Note: the PDK is modified. The flow below ran on IHP SG13G2 with a modified .lib file, in which the cells' delays, pin capacitances and power were randomly rescaled. The results are therefore not those of the original IHP SG13G2. The other PDK files (.lef, .gds, wire RC) are unchanged.

--- config.mk ---
export PLATFORM = ihp-sg13g2
export DESIGN_NAME = oam_dma_ctrl_flat
export DESIGN_NICKNAME = d
export VERILOG_FILES = /design/src/rtl/oam_dma_ctrl_if.sv /design/src/rtl/oam_dma_ctrl.sv /design/src/flat_wrapper.sv
export SDC_FILE = /design/constraint.sdc
export NUM_CORES = 1
export LEC_CHECK = 0
export BUFFER_PORTS_ARGS = -buffer_cell sg13g2_buf_4
export CAP_MARGIN = 30
export CORE_MARGIN = 17
export CORE_UTILIZATION = 45
export CTS_BUF_LIST = sg13g2_buf_8
export DETAILED_ROUTE_END_ITERATION = 8
export GPL_TIMING_DRIVEN = 0
export LIB_FILES = /design/modified/sg13g2_stdcell_typ_1p20V_25C.lib
export PLACE_DENSITY = 0.71
export SLEW_MARGIN = 20
export SYNTH_ARGS = -nofsm -noshare
export SYNTH_HDL_FRONTEND = slang
export SYNTH_SLANG_ARGS = --single-unit
--- constraint.sdc ---
create_clock -name clk -period 2 [get_ports clk]
set_clock_uncertainty 0.15 [all_clocks]
set_input_delay 0 -clock clk [delete_from_list [all_inputs] [get_ports clk]]
set_output_delay 0 -clock clk [all_outputs]
set_load 0.01 [all_outputs]
--- src/rtl/oam_dma_ctrl_if.sv ---
// Byte-wide memory-style port shared by the FF46 register access and the DMA bus master.
// Timing contract: addr_select/write_value/write_enable are qualified by write_enable alone; read_out answers addr_select.
interface mem_if;
    logic [15:0] addr_select;
    logic [7:0]  write_value;
    logic        write_enable;
    logic [7:0]  read_out;

    modport master (
        output addr_select,
        output write_value,
        output write_enable,
        input  read_out
    );

    modport slave (
        input  addr_select,
        input  write_value,
        input  write_enable,
        output read_out
    );
endinterface

--- src/rtl/oam_dma_ctrl.sv ---
// OAM DMA engine: a write to FF46 copies {src_hi,00..9F} into FE00..FE9F,
// one byte per BYTE_PERIOD clocks (read phase, single write cycle, optional gap).
module oam_dma_ctrl #(
    parameter int RD_LAT      = 1,
    parameter int BYTE_PERIOD = 4,
    parameter int START_DELAY = 4
) (
    input  logic       clk,
    input  logic       rst,
    mem_if.slave       mmio_dma_if,
    mem_if.master      dma_req,
    output logic       busy,
    output logic       done,
    output logic [2:0] dbg_state
);

    typedef enum logic [2:0] {
        ST_IDLE  = 3'd0,
        ST_START = 3'd1,
        ST_READ  = 3'd2,
        ST_WRITE = 3'd3,
        ST_GAP   = 3'd4
    } state_t;

    localparam int          GAP_LEN     = BYTE_PERIOD - RD_LAT - 2;
    localparam logic [15:0] START_LAST  = 16'(START_DELAY - 1);
    localparam logic [15:0] READ_LAST   = 16'(RD_LAT);
    localparam logic [15:0] GAP_LAST    = 16'(GAP_LEN - 1);
    localparam logic [7:0]  LAST_IDX    = 8'd159;
    localparam logic [15:0] REG_ADDR    = 16'hFF46;
    localparam logic [15:0] IDLE_ADDR   = 16'hFFFF;
    localparam logic [15:0] OAM_BASE    = 16'hFE00;
    localparam state_t      ENTRY_STATE = (START_DELAY > 0) ? ST_START : ST_READ;

    generate
        if (BYTE_PERIOD < RD_LAT + 2) begin : g_bad_byte_period
            $error("oam_dma_ctrl: BYTE_PERIOD must be at least RD_LAT+2");
        end
    endgenerate

    state_t      state_q, state_d;
    logic [15:0] cnt_q, cnt_d;
    logic [7:0]  idx_q, idx_d;
    logic [7:0]  src_hi_q, src_hi_d;
    logic [7:0]  data_q, data_d;
    logic        done_q, done_d;
    logic        reg_hit;
    logic        reg_wr;
    logic        byte_end;

    assign reg_hit = (mmio_dma_if.addr_select == REG_ADDR);
    assign reg_wr  = reg_hit && mmio_dma_if.write_enable;

    always_ff @(posedge clk or negedge rst) begin
        if (!rst) begin
            state_q  <= ST_IDLE;
            cnt_q    <= '0;
            idx_q    <= '0;
            src_hi_q <= '0;
            data_q   <= '0;
            done_q   <= 1'b0;
        end else begin
            state_q  <= state_d;
            cnt_q    <= cnt_d;
            idx_q    <= idx_d;
            src_hi_q <= src_hi_d;
            data_q   <= data_d;
            done_q   <= done_d;
        end
    end

    // cnt_q counts cycles spent in the current state; every transition clears it.
    always_comb begin
        state_d  = state_q;
        cnt_d    = cnt_q + 16'd1;
        idx_d    = idx_q;
        src_hi_d = src_hi_q;
        data_d   = data_q;
        done_d   = 1'b0;
        byte_end = 1'b0;

        case (state_q)
            ST_IDLE: begin
                cnt_d = '0;
            end
            ST_START: begin
                if (cnt_q == START_LAST) begin
                    state_d = ST_READ;
                    cnt_d   = '0;
                end
            end
            ST_READ: begin
                if (cnt_q == READ_LAST) begin
                    data_d  = dma_req.read_out;
                    state_d = ST_WRITE;
                    cnt_d   = '0;
                end
            end
            ST_WRITE: begin
                cnt_d = '0;
                if (GAP_LEN > 0) begin
                    state_d = ST_GAP;
                end else begin
                    byte_end = 1'b1;
                end
            end
            ST_GAP: begin
                if (cnt_q == GAP_LAST) begin
                    cnt_d    = '0;
                    byte_end = 1'b1;
                end
            end
            default: begin
                state_d = ST_IDLE;
                cnt_d   = '0;
            end
        endcase

        if (byte_end) begin
            if (idx_q == LAST_IDX) begin
                state_d = ST_IDLE;
                done_d  = 1'b1;
            end else begin
                idx_d   = idx_q + 8'd1;
                state_d = ST_READ;
            end
        end

        // A register write always wins, even against completion of the last byte.
        if (reg_wr) begin
            src_hi_d = mmio_dma_if.write_value;
            state_d  = ENTRY_STATE;
            idx_d    = '0;
            cnt_d    = '0;
            done_d   = 1'b0;
        end
    end

    // Bus outputs decode registered state only; read_out never reaches them combinationally.
    always_comb begin
        dma_req.addr_select  = IDLE_ADDR;
        dma_req.write_value  = 8'h00;
        dma_req.write_enable = 1'b0;
        case (state_q)
            ST_READ: begin
                dma_req.addr_select = {src_hi_q, idx_q};
            end
            ST_WRITE: begin
                dma_req.addr_select  = OAM_BASE + {8'h00, idx_q};
                dma_req.write_value  = data_q;
                dma_req.write_enable = 1'b1;
            end
            ST_GAP: begin
                dma_req.addr_select = OAM_BASE + {8'h00, idx_q};
            end
            default: begin
                dma_req.addr_select = IDLE_ADDR;
            end
        endcase
    end

    assign mmio_dma_if.read_out = reg_hit ? src_hi_q : 8'hFF;
    assign busy                 = (state_q != ST_IDLE);
    assign done                 = done_q;
    assign dbg_state            = state_q;

endmodule
--- src/flat_wrapper.sv ---
// flat-port wrapper written by rule: the top's interface ports become plain ports
module oam_dma_ctrl_flat 
#(
    parameter int RD_LAT      = 1,
    parameter int BYTE_PERIOD = 4,
    parameter int START_DELAY = 4
)
  (clk, rst, busy, done, dbg_state, mmio_dma_if_addr_select, mmio_dma_if_write_value, mmio_dma_if_write_enable, mmio_dma_if_read_out, dma_req_addr_select, dma_req_write_value, dma_req_write_enable, dma_req_read_out);
  mem_if mmio_dma_if_i ();
  mem_if dma_req_i ();
  input  logic clk;
  input  logic rst;
  output logic busy;
  output logic done;
  output logic [2:0] dbg_state;
  input wire logic [$bits(mmio_dma_if_i.addr_select)-1:0] mmio_dma_if_addr_select;
  input wire logic [$bits(mmio_dma_if_i.write_value)-1:0] mmio_dma_if_write_value;
  input wire logic [$bits(mmio_dma_if_i.write_enable)-1:0] mmio_dma_if_write_enable;
  output wire logic [$bits(mmio_dma_if_i.read_out)-1:0] mmio_dma_if_read_out;
  output wire logic [$bits(dma_req_i.addr_select)-1:0] dma_req_addr_select;
  output wire logic [$bits(dma_req_i.write_value)-1:0] dma_req_write_value;
  output wire logic [$bits(dma_req_i.write_enable)-1:0] dma_req_write_enable;
  input wire logic [$bits(dma_req_i.read_out)-1:0] dma_req_read_out;
  assign mmio_dma_if_i.addr_select = mmio_dma_if_addr_select;
  assign mmio_dma_if_i.write_value = mmio_dma_if_write_value;
  assign mmio_dma_if_i.write_enable = mmio_dma_if_write_enable;
  assign mmio_dma_if_read_out = mmio_dma_if_i.read_out;
  assign dma_req_addr_select = dma_req_i.addr_select;
  assign dma_req_write_value = dma_req_i.write_value;
  assign dma_req_write_enable = dma_req_i.write_enable;
  assign dma_req_i.read_out = dma_req_read_out;
  oam_dma_ctrl #(.RD_LAT(RD_LAT), .BYTE_PERIOD(BYTE_PERIOD), .START_DELAY(START_DELAY)) u_core (.clk(clk), .rst(rst), .mmio_dma_if(mmio_dma_if_i), .dma_req(dma_req_i), .busy(busy), .done(done), .dbg_state(dbg_state));
endmodule
--- ihp-sg13g2_excerpts/config.mk ---
# From ihp-sg13g2/config.mk (excerpt)
# A value set with ?= is a default, which the design's own settings replace.
export DONT_USE_CELLS += \
sg13g2_lgcp_1 \
sg13g2_sighold \
sg13g2_slgcp_1 \
sg13g2_dfrbp_2
export IO_PLACER_V ?= Metal2
export IO_PLACER_H ?= Metal3
export MIN_ROUTING_LAYER    ?= Metal2
export MAX_ROUTING_LAYER    ?= Metal5
--- ihp-sg13g2_excerpts/tech.lef ---
# From ihp-sg13g2/lef/sg13g2_tech.lef (excerpt)
LAYER Metal2
  TYPE ROUTING ;
  DIRECTION VERTICAL ;
  PITCH 0.48 ;
  WIDTH 0.20 ;
END Metal2
LAYER Metal3
  TYPE ROUTING ;
  DIRECTION HORIZONTAL ;
  PITCH 0.42 ;
  WIDTH 0.20 ;
END Metal3
LAYER Metal4
  TYPE ROUTING ;
  DIRECTION VERTICAL ;
  PITCH 0.48 ;
  WIDTH 0.20 ;
END Metal4
LAYER Metal5
  TYPE ROUTING ;
  DIRECTION HORIZONTAL ;
  PITCH 0.42 ;
  WIDTH 0.20 ;
END Metal5
# From ihp-sg13g2/lef/sg13g2_stdcell.lef (excerpt)
SITE CoreSite
  CLASS CORE ;
  SIZE 0.48 BY 3.78 ;
END CoreSite
--- ihp-sg13g2_excerpts/setRC.tcl ---
# From ihp-sg13g2/setRC.tcl (excerpt)
# kohm/um and pF/um, for estimates until the routed wires are extracted.
set_layer_rc -layer Metal2 -resistance 2.53519E-03 -capacitance 1.69121E-04
set_layer_rc -layer Metal3 -resistance 1.54329E-03 -capacitance 1.82832E-04
set_layer_rc -layer Metal4 -resistance 6.31424E-04 -capacitance 1.66454E-04
set_layer_rc -layer Metal5 -resistance 6.84051E-04 -capacitance 8.57431E-05
set_wire_rc -signal -resistance 2.07259E-03 -capacitance 1.73072E-04
set_wire_rc -clock -resistance 2.48603E-03 -capacitance 1.44812E-04
--- ihp-sg13g2_excerpts/modified/cells.lib ---
/* Modified .lib (not the original IHP SG13G2 values) */
/* Excerpt of the modified library that the flow read. Cells: for some kinds of gate, the type with
   the most instances after synthesis of the first run. It also covers part of the worst setup path
   after synthesis of the first run. Some of that path's arcs have their delay table, with only the
   index points near the path's slews and loads. Further tables are examples, with their first few
   index points only. Everything else is left out. */
/* /design/modified/sg13g2_stdcell_typ_1p20V_25C.lib (modified) */
library (sg13g2_stdcell_typ_1p20V_25C) {
  delay_model : table_lookup;
  capacitive_load_unit (1,pf);
  leakage_power_unit : "1pW";
  time_unit : "1ns";
  voltage_unit : "1V";
  nom_voltage : 1.2;
  power_lut_template (POWER_7x7ds1) {
    variable_1 : input_transition_time;
    variable_2 : total_output_net_capacitance;
  }
  lu_table_template (TIMING_DELAY_7x7ds1) {
    variable_1 : input_net_transition;
    variable_2 : total_output_net_capacitance;
  }
  power_lut_template (passive_POWER_7x1ds1) {
    variable_1 : input_transition_time;
  }
  cell (sg13g2_a21oi_1) {
    area : 9.072;
    cell_leakage_power : 103.029;
    pin (Y) {
      direction : "output";
      function : "!((A1*A2)+B1)";
      timing () {
        related_pin : "A1";
        timing_sense : negative_unate;
        timing_type : combinational;
        cell_rise (TIMING_DELAY_7x7ds1) {
          index_1 ("0.0186, 0.0966, 0.174");
          index_2 ("0.001, 0.0234");
          values ( \
            "0.0417501, 0.159046", \
            "0.0646565, 0.187934", \
            "0.0771956, 0.212222" \
          );
        }
      }
    }
    pin (A1) {
      direction : "input";
      capacitance : 0.00244128;
      rise_capacitance : 0.0024186;
      fall_capacitance : 0.00246396;
    }
    pin (A2) {
      direction : "input";
      capacitance : 0.00247009;
      rise_capacitance : 0.00250761;
      fall_capacitance : 0.00243256;
    }
    pin (B1) {
      direction : "input";
      capacitance : 0.00233141;
      rise_capacitance : 0.00238853;
      fall_capacitance : 0.00227431;
    }
  }
  cell (sg13g2_and2_1) {
    area : 9.072;
    cell_leakage_power : 99.0792;
    pin (X) {
      direction : "output";
      function : "(A*B)";
      timing () {
        related_pin : "A";
        timing_sense : positive_unate;
        timing_type : combinational;
        cell_rise (TIMING_DELAY_7x7ds1) {
          index_1 ("0.0186, 0.0966, 0.174");
          index_2 ("0.001, 0.0234, 0.039");
          values ( \
            "0.0629826, 0.128328, 0.169846", \
            "0.0935628, 0.159833, 0.201278", \
            "0.11363, 0.180685, 0.222346" \
          );
        }
      }
    }
    pin (A) {
      direction : "input";
      capacitance : 0.00256799;
      rise_capacitance : 0.00256981;
      fall_capacitance : 0.00256615;
    }
    pin (B) {
      direction : "input";
      capacitance : 0.00256148;
      rise_capacitance : 0.00261539;
      fall_capacitance : 0.00250757;
    }
  }
  cell (sg13g2_buf_2) {
    area : 9.072;
    cell_leakage_power : 199.7;
    pin (X) {
      direction : "output";
      function : "A";
      timing () {
        related_pin : "A";
        timing_sense : positive_unate;
        timing_type : combinational;
        cell_fall (TIMING_DELAY_7x7ds1) {
          index_1 ("0.0186, 0.0966");
          index_2 ("0.001, 0.0468");
          values ( \
            "0.0647106, 0.129922", \
            "0.103168, 0.169758" \
          );
        }
      }
    }
    pin (A) {
      direction : "input";
      capacitance : 0.00309073;
      rise_capacitance : 0.00314234;
      fall_capacitance : 0.00303911;
    }
  }
  cell (sg13g2_dfrbpq_1) {
    area : 48.9888;
    cell_leakage_power : 479.885;
    pin (Q) {
      direction : "output";
      function : "IQ";
      timing () {
        related_pin : "CLK";
        timing_sense : non_unate;
        timing_type : rising_edge;
        cell_rise (TIMING_DELAY_7x7ds1) {
          index_1 ("0.0186, 0.0966");
          index_2 ("0.0234, 0.039");
          values ( \
            "0.217125, 0.259575", \
            "0.254508, 0.297071" \
          );
        }
      }
    }
    pin (CLK) {
      direction : "input";
      capacitance : 0.00265889;
      rise_capacitance : 0.00285058;
      fall_capacitance : 0.00243526;
      internal_power () {
        rise_power (passive_POWER_7x1ds1) {
          index_1 ("0.0186, 0.0966");
          values ( \
            "0.0141399, 0.0136454" \
          );
        }
      }
    }
    pin (D) {
      direction : "input";
      capacitance : 0.00136284;
      rise_capacitance : 0.00135315;
      fall_capacitance : 0.00137253;
    }
    pin (RESET_B) {
      direction : "input";
      capacitance : 0.00488319;
      rise_capacitance : 0.00489273;
      fall_capacitance : 0.00487524;
    }
    ff (IQ,IQN) {
      clear : "RESET_B'";
      clocked_on : "CLK";
      next_state : "D";
    }
  }
  cell (sg13g2_inv_1) {
    area : 5.4432;
    cell_leakage_power : 47.2524;
    pin (Y) {
      direction : "output";
      function : "!(A)";
      timing () {
        related_pin : "A";
        timing_sense : negative_unate;
        timing_type : combinational;
        cell_rise (TIMING_DELAY_7x7ds1) {
          index_1 ("0.0186, 0.0966, 0.174");
          index_2 ("0.001, 0.0234, 0.039");
          values ( \
            "0.0269398, 0.111215, 0.167859", \
            "0.0521818, 0.166866, 0.225768", \
            "0.0647917, 0.210949, 0.27672" \
          );
        }
      }
    }
    pin (A) {
      direction : "input";
      capacitance : 0.00278143;
      rise_capacitance : 0.00283162;
      fall_capacitance : 0.00273124;
    }
  }
  cell (sg13g2_mux2_1) {
    area : 18.144;
    cell_leakage_power : 150.267;
    pin (X) {
      direction : "output";
      function : "(!S*A0)+(S*A1)";
      timing () {
        related_pin : "A0";
        timing_sense : positive_unate;
        timing_type : combinational;
        cell_rise (TIMING_DELAY_7x7ds1) {
          index_1 ("0.0186, 0.0966, 0.174");
          index_2 ("0.001, 0.0234");
          values ( \
            "0.0715415, 0.135491", \
            "0.103701, 0.167952", \
            "0.125585, 0.190644" \
          );
        }
      }
      internal_power () {
        related_pin : "S";
        rise_power (POWER_7x7ds1) {
          index_1 ("0.0186, 0.0966");
          index_2 ("0.001, 0.0234");
          values ( \
            "0.00789679, 0.00822791", \
            "0.00781732, 0.00813166" \
          );
        }
      }
    }
    pin (A0) {
      direction : "input";
      capacitance : 0.00266933;
      rise_capacitance : 0.00271009;
      fall_capacitance : 0.00262856;
    }
    pin (A1) {
      direction : "input";
      capacitance : 0.00276923;
      rise_capacitance : 0.00280982;
      fall_capacitance : 0.00272863;
    }
    pin (S) {
      direction : "input";
      capacitance : 0.0048483;
      rise_capacitance : 0.00489273;
      fall_capacitance : 0.00480387;
    }
  }
  cell (sg13g2_nand4_1) {
    area : 10.8864;
    cell_leakage_power : 86.9932;
    pin (Y) {
      direction : "output";
      function : "!(A*B*C*D)";
      timing () {
        related_pin : "A";
        timing_sense : negative_unate;
        timing_type : combinational;
        cell_rise (TIMING_DELAY_7x7ds1) {
          index_1 ("0.0186, 0.0966");
          index_2 ("0.001, 0.0234, 0.039");
          values ( \
            "0.0313426, 0.104365, 0.154087", \
            "0.0604041, 0.154098, 0.205321" \
          );
        }
      }
    }
    pin (A) {
      direction : "input";
      capacitance : 0.00327297;
      rise_capacitance : 0.00330882;
      fall_capacitance : 0.00323712;
    }
    pin (B) {
      direction : "input";
      capacitance : 0.00343179;
      rise_capacitance : 0.00354196;
      fall_capacitance : 0.00332161;
    }
    pin (C) {
      direction : "input";
      capacitance : 0.00345314;
      rise_capacitance : 0.0035778;
      fall_capacitance : 0.00332848;
    }
    pin (D) {
      direction : "input";
      capacitance : 0.00341925;
      rise_capacitance : 0.00355825;
      fall_capacitance : 0.00328026;
    }
  }
  cell (sg13g2_nor2_1) {
    area : 7.2576;
    cell_leakage_power : 84.582;
    pin (Y) {
      direction : "output";
      function : "!(A+B)";
      timing () {
        related_pin : "A";
        timing_sense : negative_unate;
        timing_type : combinational;
        cell_rise (TIMING_DELAY_7x7ds1) {
          index_1 ("0.0186, 0.0966, 0.174");
          index_2 ("0.001, 0.0234");
          values ( \
            "0.0474011, 0.195396", \
            "0.07414, 0.230565", \
            "0.0886688, 0.261251" \
          );
        }
        cell_fall (TIMING_DELAY_7x7ds1) {
          index_1 ("0.0966, 0.174");
          index_2 ("0.001, 0.0234");
          values ( \
            "0.0581235, 0.139269", \
            "0.0751596, 0.179269" \
          );
        }
      }
      internal_power () {
        related_pin : "B";
        rise_power (POWER_7x7ds1) {
          index_1 ("0.0186, 0.0966, 0.174");
          index_2 ("0.001, 0.0234");
          values ( \
            "0.00229732, 0.00272701", \
            "0.00221153, 0.00246651", \
            "0.00237001, 0.00244376" \
          );
        }
      }
    }
    pin (A) {
      direction : "input";
      capacitance : 0.00374004;
      rise_capacitance : 0.00370498;
      fall_capacitance : 0.00377509;
    }
    pin (B) {
      direction : "input";
      capacitance : 0.00359044;
      rise_capacitance : 0.00368111;
      fall_capacitance : 0.00349977;
    }
  }
  cell (sg13g2_nor2b_1) {
    area : 9.072;
    pin (Y) {
      direction : "output";
      function : "!(A+!B_N)";
      timing () {
        related_pin : "B_N";
        timing_sense : positive_unate;
        timing_type : combinational;
        cell_rise (TIMING_DELAY_7x7ds1) {
          index_1 ("0.0186, 0.0966, 0.174, 0.3294");
          index_2 ("0.001, 0.0234");
          values ( \
            "0.0812364, 0.229615", \
            "0.119135, 0.267793", \
            "0.143498, 0.29236", \
            "0.178156, 0.327918" \
          );
        }
      }
    }
    pin (A) {
      direction : "input";
      capacitance : 0.00359588;
      rise_capacitance : 0.00368678;
      fall_capacitance : 0.00350498;
    }
    pin (B_N) {
      direction : "input";
      capacitance : 0.00278709;
      rise_capacitance : 0.00282424;
      fall_capacitance : 0.00274996;
    }
  }
  cell (sg13g2_nor2b_2) {
    area : 12.7008;
    pin (Y) {
      direction : "output";
      function : "!(A+!B_N)";
      timing () {
        related_pin : "B_N";
        timing_sense : positive_unate;
        timing_type : combinational;
        cell_rise (TIMING_DELAY_7x7ds1) {
          index_1 ("0.0966, 0.174");
          index_2 ("0.001, 0.0468");
          values ( \
            "0.13174, 0.284904", \
            "0.160268, 0.314328" \
          );
        }
      }
    }
    pin (A) {
      direction : "input";
      capacitance : 0.00697613;
      rise_capacitance : 0.00716842;
      fall_capacitance : 0.00678386;
    }
    pin (B_N) {
      direction : "input";
      capacitance : 0.00329698;
      rise_capacitance : 0.00335177;
      fall_capacitance : 0.00324218;
    }
  }
  cell (sg13g2_o21ai_1) {
    area : 9.072;
    cell_leakage_power : 135.505;
    pin (Y) {
      direction : "output";
      function : "!((A1+A2)*B1)";
      timing () {
        related_pin : "A1";
        timing_sense : negative_unate;
        timing_type : combinational;
        cell_rise (TIMING_DELAY_7x7ds1) {
          index_1 ("0.0186, 0.0966, 0.174");
          index_2 ("0.001, 0.0234");
          values ( \
            "0.0929097, 0.310842", \
            "0.132534, 0.355884", \
            "0.158299, 0.394433" \
          );
        }
      }
    }
    pin (A1) {
      direction : "input";
      capacitance : 0.0032704;
      rise_capacitance : 0.00336025;
      fall_capacitance : 0.00318055;
    }
    pin (A2) {
      direction : "input";
      capacitance : 0.00324038;
      rise_capacitance : 0.00342171;
      fall_capacitance : 0.00305905;
    }
    pin (B1) {
      direction : "input";
      capacitance : 0.00311334;
      rise_capacitance : 0.00320063;
      fall_capacitance : 0.00302605;
    }
  }
  cell (sg13g2_or2_1) {
    area : 9.072;
    cell_leakage_power : 71.2349;
    pin (X) {
      direction : "output";
      function : "(A+B)";
      timing () {
        related_pin : "B";
        timing_sense : positive_unate;
        timing_type : combinational;
        cell_fall (TIMING_DELAY_7x7ds1) {
          index_1 ("0.0186, 0.0966");
          index_2 ("0.001, 0.0234");
          values ( \
            "0.142787, 0.25032", \
            "0.195842, 0.304811" \
          );
        }
      }
    }
    pin (A) {
      direction : "input";
      capacitance : 0.00283906;
      rise_capacitance : 0.00282819;
      fall_capacitance : 0.00284992;
    }
    pin (B) {
      direction : "input";
      capacitance : 0.00264169;
      rise_capacitance : 0.0027013;
      fall_capacitance : 0.00258206;
    }
  }
  cell (sg13g2_xor2_1) {
    area : 14.5152;
    cell_leakage_power : 214.388;
    pin (X) {
      direction : "output";
      function : "(A^B)";
      timing () {
        related_pin : "A";
        timing_sense : non_unate;
        timing_type : combinational;
        cell_rise (TIMING_DELAY_7x7ds1) {
          index_1 ("0.0186, 0.0966");
          index_2 ("0.001, 0.0234, 0.039");
          values ( \
            "0.0810422, 0.26312, 0.387826", \
            "0.120529, 0.308798, 0.433909" \
          );
        }
      }
    }
    pin (A) {
      direction : "input";
      capacitance : 0.00660706;
      rise_capacitance : 0.0066857;
      fall_capacitance : 0.00652841;
    }
    pin (B) {
      direction : "input";
      capacitance : 0.00590595;
      rise_capacitance : 0.00599929;
      fall_capacitance : 0.00581262;
    }
  }
}
(results with the modified .lib)
Yosys cells after proc, flatten, opt, wreduce, memory -nomap -nowiden:

Index checks and enable logic that the tools add are counted.
Widths: inputs -> output; s select.

* bits in registers: 44
* bits in latches: 0
* input bits: 35
* output and inout port bits: 38
* bits in read-only memories: 0
* memory bits (writable): 0
* logic and storage cells: 54
* memories: 0

* order comparisons: 0
* $mul: 0
* shift-type cells: 0
* $add $sub $neg: 3
* equality and inequality tests: 12
* bitwise operators: 0
* reductions and logical operators: 10
* mux-type cells: 23
* div/mod/pow operators: 0

Operators by type and width (number)
* $mux 16: 4
* $pmux 16 s3: 1
* $mux 8: 5
* $pmux 16 s2: 1
* $add 16x1->16 const B: 1
* $eq 16x1->1 const B: 1
* $eq 16x16->1 const B: 1
* $eq 16x2->1 const B: 1
* $logic_not 16->1: 1
* $mux 3: 4
* $pmux 3 s4: 1
* $add 10x9->11 const A: 1
* $add 8x1->8 const B: 1
* $eq 8x8->1 const B: 1
* $ne 4x1->1 const B: 2
* $eq 3x2->1 const B: 2
* $mux 1: 6
* $reduce_and 2->1: 2
* $reduce_or 2->1: 2
* $eq 3x1->1 const B: 1
* $eq 3x3->1 const B: 1
* $logic_not 3->1: 1
* $ne 3x1->1 const B: 1
* $reduce_and 3->1: 1
* 5 further kinds: 5

Depth between registers and ports, before layout:

Gate-level depths: netlist of the first run.

* depth in word-level cells: 5
* depth in mapped cells: 8
* mapped depth without buffers: 5

Least setup slack after synthesis of the first run:

OpenSTA, ideal clock, no wires.

* path type: flip-flop to flip-flop
* start: register u_core.state_q[1], in the netlist u_core.dbg_state[1]
* end: register u_core.cnt_q[12]
* required time: 1727 ps
* path buffers: 2
* library setup time: 123 ps
* arrival time: 1211 ps
* cell stages (with the launch flop): 8
* path slack: 517 ps
* period minus slack after synthesis: 1483 ps
* cell sequence: dfrbpq_1 nor2b_2 nor2b_1 nor2_1 or2_1 buf_2 buf_2 nor2_1

* longest elaborated chain between the ends: 3
* elaborated cells on any way between the ends: 5
* those cells by class: eq/ne: 3; mux: 2

RTL lines
* start: declaration: line oam_dma_ctrl.sv:41 `state_t state_q, state_d;`
* start signal: assignment: line oam_dma_ctrl.sv:63 `state_q <= state_d;`
* $eq 3x3->1, or another cell as far along: line oam_dma_ctrl.sv:82 `case (state_q)`
* $pmux 16 s3 (*): line oam_dma_ctrl.sv:82
* $mux 16 (*): line oam_dma_ctrl.sv:130 `if (reg_wr) begin`
* named net u_core.cnt_d[12]: line oam_dma_ctrl.sv:42 `logic [15:0] cnt_q, cnt_d;`
* end signal: assignment: line oam_dma_ctrl.sv:64 `cnt_q <= cnt_d;`
* end: declaration: line oam_dma_ctrl.sv:42

Mark *: on every way through the listed nets, which the timed path passes. The rest lies on a longest branch.
A chain may end at the register's enable or synchronous reset.

Worst setup path in the final report of the first run:

* start: register u_core.cnt_q[0]
* end: register u_core.cnt_q[12]

* longest elaborated chain between the ends: 4
* elaborated cells on any way between the ends: 9
* those cells by class: add/sub: 1; eq/ne: 2; mux: 5; reduce/logical: 1

RTL lines
* $add 16x1->16, or another cell as far along: line oam_dma_ctrl.sv:75 `cnt_d = cnt_q + 16'd1;`
* $mux 16, on equally long branches: line oam_dma_ctrl.sv:108, oam_dma_ctrl.sv:87, oam_dma_ctrl.sv:93
* $pmux 16 s3 (*): line oam_dma_ctrl.sv:82
* $mux 16 (*): line oam_dma_ctrl.sv:130
* named net u_core.cnt_d[12]: line oam_dma_ctrl.sv:42

Marked as above.

Use of the excerpt's cells after synthesis of the first run:

Cells by type
* dfrbpq_1: number 44, area 2155.5 sq um
* nor2_1: number 31, area 225.0 sq um
* mux2_1: number 18, area 326.6 sq um
* or2_1: number 18, area 163.3 sq um
* xor2_1: number 15, area 217.7 sq um
* and2_1: number 15, area 136.1 sq um
* nand4_1: number 13, area 141.5 sq um
* inv_1: number 8, area 43.5 sq um
* buf_2: number 6, area 54.4 sq um
* a21oi_1: number 4, area 36.3 sq um
* o21ai_1: number 3, area 27.2 sq um
* nor2b_1: number 2, area 18.1 sq um
* nor2b_2: number 1, area 12.7 sq um
* other types (14): number 64, area 685.8 sq um
* total: number 242, area 4243.8 sq um

Slew, load and delay along the worst setup path after synthesis of the first run:

OpenSTA, ideal clock, no wires.

* path type: flip-flop to flip-flop
* clock arrival at the launching flip-flop: 0.0000 ns

Arcs
* dfrbpq_1: pins CLK to Q, edges rise to rise, input transition 0.0000 ns, fanout 8, load 0.0363 pF, arc delay 0.2433 ns
* nor2b_2: pins B_N to Y, edges rise to rise, input transition 0.1517 ns, fanout 5, load 0.0159 pF, arc delay 0.2020 ns
* nor2b_1: pins B_N to Y, edges rise to rise, input transition 0.1053 ns, fanout 4, load 0.0136 pF, arc delay 0.2058 ns
* nor2_1: pins A to Y, edges rise to fall, input transition 0.1562 ns, fanout 1, load 0.0026 pF, arc delay 0.0782 ns
* or2_1: pins B to X, edges fall to fall, input transition 0.0501 ns, fanout 1, load 0.0030 pF, arc delay 0.1741 ns
* buf_2: pins A to X, edges fall to fall, input transition 0.0476 ns, fanout 6, load 0.0219 pF, arc delay 0.1090 ns
* buf_2: pins A to X, edges fall to fall, input transition 0.0495 ns, fanout 10, load 0.0362 pF, arc delay 0.1305 ns
* nor2_1: pins A to Y, edges fall to rise, input transition 0.0712 ns, fanout 1, load 0.0014 pF, arc delay 0.0678 ns

* arrival time: 1.2107 ns
* required time: 1.7273 ns
* path slack: 0.5166 ns

(results with the modified .lib)
==> results of run 1 <==
## cell usage in the layout, fill, tap and decap left out, types with 9 or more instances in the layout
cell type / count
buf_4: 72
dfrbpq_1: 44
nor2_1: 31
buf_1: 21
or2_1: 18
mux2_1: 18
dlygate4sd3_1: 16
and2_1: 15
xor2_1: 15
nand4_1: 13
inv_1: 12
nand2_1: 11
nand2b_1: 9
buf_8: 9
## worst max-delay path: stages (launching register included)
cell and delay (ns):
dfrbpq_1 0.17, buf_2 0.09, buf_1 0.17, nand4_1 0.24, nor2_1 0.14, buf_2 0.13
buf_1 0.18, nand4_1 0.21, xor2_1 0.19, nor2_1 0.08
## stage by stage
stage | setup slack, ns | utilization (%) | cell area (um2) | hold WS [ns]
after floorplan | 0.517 | - | 4240 | -0.0549
after global placement | 0.262 | 58.0 | 5290 | 0.0388
after detailed placement | 0.129 | 59.2 | 5400 | 0.0392
after CTS | 0.118 | 64.6 | 5890 | 0.0139
after global routing | 0.0370 | 64.6 | 5890 | 0.0137
final | 0.118 | 64.6 | 5890 | 0.0104
## routing by layer
layer   vias up  track usage (%)  wire length, um  part of all wire, %
Metal1     1089                -                -                    -
Metal2      867             18.8             5050                   59
Metal3       18             10.2             3420                   40
Metal4        0                0               71                 0.83
Metal5        -                0                0                    0
## flip-flops by register name, summed over array words and instances (netlist names)
name,count
u_core.data_q,8
u_core.cnt_q,16
u_core.src_hi_q,8
u_core.idx_q,8
u_core.done,1
u_core.dbg_state,3
## cells by family (layout without fill, tap and decap cells)
group / Yosys count / count (layout) / share of synthesized area, %
and+or+nand+nor: 129 / 129 / 28.7
DFF: 44 / 44 / 50.8
xor gates and xnor gates: 21 / 21 / 7.18
buffers and inverters: 20 / 136 / 3.33
muxes: 18 / 18 / 7.70
AOI/OAI and AO/OA: 10 / 10 / 2.31
## area by class of cell
class	instances	share of cell area, %
sequential	44	36.6
multi-input combinational	178	33.0
timing repair buffer	103	24.0
clock buffer	9	3.60
buffer	12	1.66
inverter	8	0.739
clock inverter	4	0.369
## how the worst max path moves through the flow
stage / startpoint / end / cells after the start
5_1_grt: u_core.cnt_q[0]$_DFF_PN0_ / u_core.cnt_q[12]$_DFF_PN0_ / 9
3_5_place_dp: u_core.cnt_q[0]$_DFF_PN0_ / u_core.cnt_q[12]$_DFF_PN0_ / 9
3_3_place_gp: u_core.cnt_q[7]$_DFF_PN0_ / u_core.idx_q[4]$_DFFE_PN0P_ / 5
4_1_cts: u_core.cnt_q[0]$_DFF_PN0_ / u_core.cnt_q[12]$_DFF_PN0_ / 9
6_report: u_core.cnt_q[0]$_DFF_PN0_ / u_core.cnt_q[12]$_DFF_PN0_ / 9
2_1_floorplan: u_core.dbg_state[1]$_DFFE_PN0P_ / u_core.cnt_q[12]$_DFF_PN0_ / 7
## repair_timing
item	4_1_cts	5_1_grt
hold endpoints to repair	16	0
endpoints found under the setup margin	0	0
hold buffers	16	0
## report_power, final
group / switching (mW) / total, mW / internal [mW]
registers: 0.00217 / 1.50 / 1.50
logic: 0.0233 / 0.0796 / 0.0563
clock network: 0.228 / 0.581 / 0.353
==> results.md, run 1 <==
- Clock Latency Late Sink: 0.19 ns
- Port bufs: 72
- Die Width: 131 um
- Post-synthesis register bit count: 44
- Fill count: 463
- Slew margin rel.: 81.8%
- Max-slew violations: 0
- Max-cap violations: 0
- CTS tree: done
- Core ar.: 9120 um2
- Starting density of the core: 46.5%
- Clk sinks: 44
- Minimum clock period: 1.88 ns
- Total power: 2.16 mW
- Worst setup EP type: flop
- Post-synthesis cell area: 4240 um2
- Drt wl/cell: 23.8 um
- CTS Buffer Depth: 2
- Die height: 131 um
- Net count after synthesis: 277
- Grt ovf: 0
- FF-to-FF Start: u_core.cnt_q[0]$_DFF_PN0_
- DP HPWL: 6.72 mm
- Detailed Routing Iterations Pass 1: 4
- Yosys warnings: 1
- Cell Pwr Density: 366 nW/um2
- Final setup viols: 0
- N_taps: 0
- Worst hold path type: input port to asynchronous set/reset pin
- RSZ-0062 raised after global routing: no
- Via count of the routed design: 1974
- Clock transition at path regs: 0.03 ns
- GP Congestion: 0.491
- Initial antenna violation count: 0
- Worst Reg-to-Reg Cells: 9
- Top cells by count, synth: 44 x dfrbpq_1, 31 x nor2_1, 18 x mux2_1, 18 x or2_1
- Cell taking the most area after synthesis: dfrbpq_1
- Final Non-Filler Cells: 358
- Synth top area share: 50.8%
- VDD IR-drop max: 6110 uV
- Max H-tree Level: 3
- DRC Markers: 0
- Cells after DPL: 329
- Required @ worst endpoint: 1.92 ns
- Final setup TNS: 0 ns
- Sequential area share after synthesis: 50.8%
- Multi-input logic area: 1950 um2
- Worst path arrival time: 1.80 ns
- Worst-margin pin slew: 0.456 ns
- Most frequent cell after synthesis: dfrbpq_1
- Pins over their fanout limit: 0
- Post-cts repair resize count: 0
- Pleak: 171 nW
- Top FF cell, synth: dfrbpq_1
- Fmax: 0.531 GHz
- Largest net degree at the start of global routing: 9
- CP Class: flop to flop
- Fin nets: 391
- CP Launch Type: flop
- Top-Level Pins: 73
- Distinct cell type count after synthesis: 27
- Crit path max fanout: 8
- Final wirelength: 8.54 mm
- Root Buffer: buf_8
- Std-Cell Rows: 25
- Layout area overhead: 38.9%
- Antenna Cells: 0
- Iteration-0 DRC Markers: 91
- Status: complete, no violations
- Worst R2R Setup Slack: 0.12 ns
- Layout cell share with drive strength beyond 1: 26.0%
- Avg Inst Size Synth: 17.5 um2
- GR Util All Layers: 6.96%
- Count of final hold-check violations: 0
- Top cells by area, synth: dfrbpq_1 51%, mux2_1 7.7%, nor2_1 5.3%
- Vias in the first global route: 2120
- Post-CTS Setup Inserts: 0
- Die area: 17200 um2
- Final worst path period share: 94.1%
- RR Endpoint: u_core.cnt_q[12]$_DFF_PN0_
- Global-route wire length before repair: 13.4 mm
- Total CTS buffers: 9
- Vias per std cell: 5.51
- Syn Inst Count: 242
- Register area: 2160 um2
- ANT nets after route: 0
(Power assumes the default switching activity.)
==> run 2, diff against run 1 <==
--- a/config.mk
+++ b/config.mk
@@ -8,12 +8,11 @@
 export BUFFER_PORTS_ARGS = -buffer_cell sg13g2_buf_4
 export CAP_MARGIN = 30
 export CORE_MARGIN = 17
-export CORE_UTILIZATION = 45
+export CORE_UTILIZATION = 40
 export CTS_BUF_LIST = sg13g2_buf_8
 export DETAILED_ROUTE_END_ITERATION = 8
 export GPL_TIMING_DRIVEN = 0
 export LIB_FILES = /design/modified/sg13g2_stdcell_typ_1p20V_25C.lib
-export PLACE_DENSITY = 0.71
 export SLEW_MARGIN = 20
 export SYNTH_ARGS = -nofsm -noshare
 export SYNTH_HDL_FRONTEND = slang
(results with the modified .lib)
==> results.md, run 2 (synthesized netlist as in run 1, its figures left out) <==
- Max-cap violations: 0 (unchanged)
- Worst-margin pin slew: 0.479 ns (+0.0233 ns)
- Crit path max fanout: 8 (unchanged)
- Final worst path period share: 92.3% (-1.8 points)
- CP Class: flop to flop
- Via count of the routed design: 1964 (-0.51%)
- Pleak: 203 nW (+19%)
- GP Congestion: 0.601 (+22%)
- Layout area overhead: 39.0%
- Total CTS buffers: 9 (unchanged)
- Worst setup EP type: flop
- CTS Buffer Depth: 2 (unchanged)
- Cells after DPL: 329 (unchanged)
- GR Util All Layers: 6.60% (-0.36 points)
- Max reg flops: 16 (unchanged)
- DP HPWL: 6.85 mm (+2.0%)
- Post-layout util: 58.4% (-6.2 points)
- Biggest register: u_core.cnt_q
- Top-Level Pins: 73 (unchanged)
- Clk sinks: 44 (unchanged)
- Antenna Cells: 0 (unchanged)
- Core ar.: 10100 um2 (+11%)
- Detailed Routing Iterations Pass 1: 4 (unchanged)
- Placed Instance Area: 5400 um2 (unchanged)
- CP Launch Point: u_core.dbg_state[1]$_DFFE_PN0P_
- CP Launch Type: flop
- Commonest non-fill, non-tap cell in the layout: buf_4
- DRC Markers: 0 (unchanged)
- Grt ovf: 0 (unchanged)
- RSZ-0062 raised after global routing: no
- Largest net degree at the start of global routing: 9 (unchanged)
- Clock transition at path regs: 0.03 ns (about the same)
- Std-Cell Rows: 26 (+4.0%)
- Minimum clock period: 1.85 ns (-0.0360 ns)
- Die area: 18800 um2 (+9.2%)
- Post-route setup slack: 0.154 ns (+0.0360 ns)
- Max H-tree Level: 3 (unchanged)
- Drt wl/cell: 24.5 um (+2.7%)
- Die height: 137 um (+4.5%)
- N_taps: 0 (unchanged)
- Layout cell share with drive strength beyond 1: 25.9% (-0.072 points)
- Global-route wire length before repair: 14.0 mm (+4.7%)
- FF-to-FF Start: u_core.dbg_state[1]$_DFFE_PN0P_
- CTS tree: done
- Fmax: 0.542 GHz (+2.0%)
- Final setup TNS: 0 ns (unchanged)
- Initial antenna violation count: 0 (unchanged)
- Crit path cell chain: nor2b_2, nor2b_1, nor2_1, or2_1, buf_2, buf_2, buf_1, nor2_1
- Clock Latency Late Sink: 0.19 ns (about the same)
- Die Width: 137 um (+4.5%)
- Final setup viols: 0 (unchanged)
- Status: complete, no violations
- Cell Pwr Density: 366 nW/um2 (-0.13%)
- ANT nets after route: 0 (unchanged)
- Port bufs: 72 (unchanged)
- Worst path arrival time: 1.76 ns (-0.04 ns)
- Final wirelength: 8.79 mm (+3.0%)
- Vias per std cell: 5.47 (-0.78%)
- Max-slew violations: 0 (unchanged)
- Iteration-0 DRC Markers: 131 (+44%)
- Fin nets: 392 (+0.26%)
- Pre-CTS setup slack: 0.134 ns (+0.00490 ns)
- VDD IR-drop max: 5630 uV (-7.8%)
- Total power: 2.16 mW (about the same)
- Required @ worst endpoint: 1.92 ns (about the same)
- Worst hold path type: input port to asynchronous set/reset pin
- Fill count: 540 (+17%)
- Most frequent cells in the layout: 72 x buf_4, 44 x dfrbpq_1, 31 x nor2_1
- Vias in the first global route: 2142 (+1.0%)
- Count of final hold-check violations: 0 (unchanged)
- CP max-delay cell: dfrbpq_1
- Cell area after layout: 5900 um2 (+0.12%)
- Pins over their fanout limit: 0 (unchanged)
- Worst R2R Setup Slack: 0.15 ns (+0.04 ns)
- Root Buffer: buf_8
- Final Non-Filler Cells: 359 (+0.28%)
- Max incr delay on CP: 0.27 ns (+0.03 ns)
- WHS: 0.0329 ns (+0.0225 ns)
- Slew margin rel.: 80.9% (-0.93 points)
- Starting density of the core: 42.0% (-4.5 points)
-- run 2: worst max-delay path, delay by kind of cell, from the launching register on --
| kind | cells | cell delay (ns) |
|---|---|---|
| buf+inv | 3 | 0.41 |
| flops | 1 | 0.27 |
| simple gates | 5 | 0.89 |
-- run 2: final timing paths --
path / end / depth (start not counted)
max: u_core.cnt_q[8]$_DFF_PN0_ / 8
min: u_core.idx_q[7]$_DFFE_PN0P_ / 2
max reg2reg: u_core.cnt_q[8]$_DFF_PN0_ / 8
min reg2reg: u_core.data_q[6]$_DFFE_PN0P_ / 1
max in group asynchronous: u_core.cnt_q[2]$_DFF_PN0_ / 3
min in group clk: u_core.dbg_state[0]$_DFFE_PN0P_ / 4
-- run 2: power breakdown --
group / internal [mW] / switching (mW) / total (mW)
clock: 0.353 / 0.228 / 0.581
combinational: 0.0563 / 0.0231 / 0.0794
sequential: 1.50 / 0.00223 / 1.50
total: 1.91 / 0.253 / 2.16
-- run 2: metal layers --
metal | global-route usage [%] | vias up | wire, um
Metal3 | 10.4 | 10 | 3980
Metal1 | - | 1088 | -
Metal5 | 0 | - | 0
Metal2 | 16.7 | 866 | 4780
Metal4 | 0 | 0 | 29
-- run 2: cell type report --
| cell class | instances | area (um2) | area share, % |
|---|---|---|---|
| inverters | 8 | 43.5 | 0.738 |
| clock buffers | 9 | 212 | 3.60 |
| flip-flops and latches | 44 | 2160 | 36.5 |
| repair buffers | 104 | 1420 | 24.1 |
| plain buffers | 12 | 98.0 | 1.66 |
| multi-input cells | 178 | 1950 | 33.0 |
| clock inverters | 4 | 21.8 | 0.369 |
-- run 2: what timing repair did --
action | in CTS | in global routing
gates resized for setup | 0 | 0
hold endpoints to repair | 16 | 0
setup buffers | 0 | 1
endpoints found under the setup margin | 0 | 3
hold buffers | 16 | 0
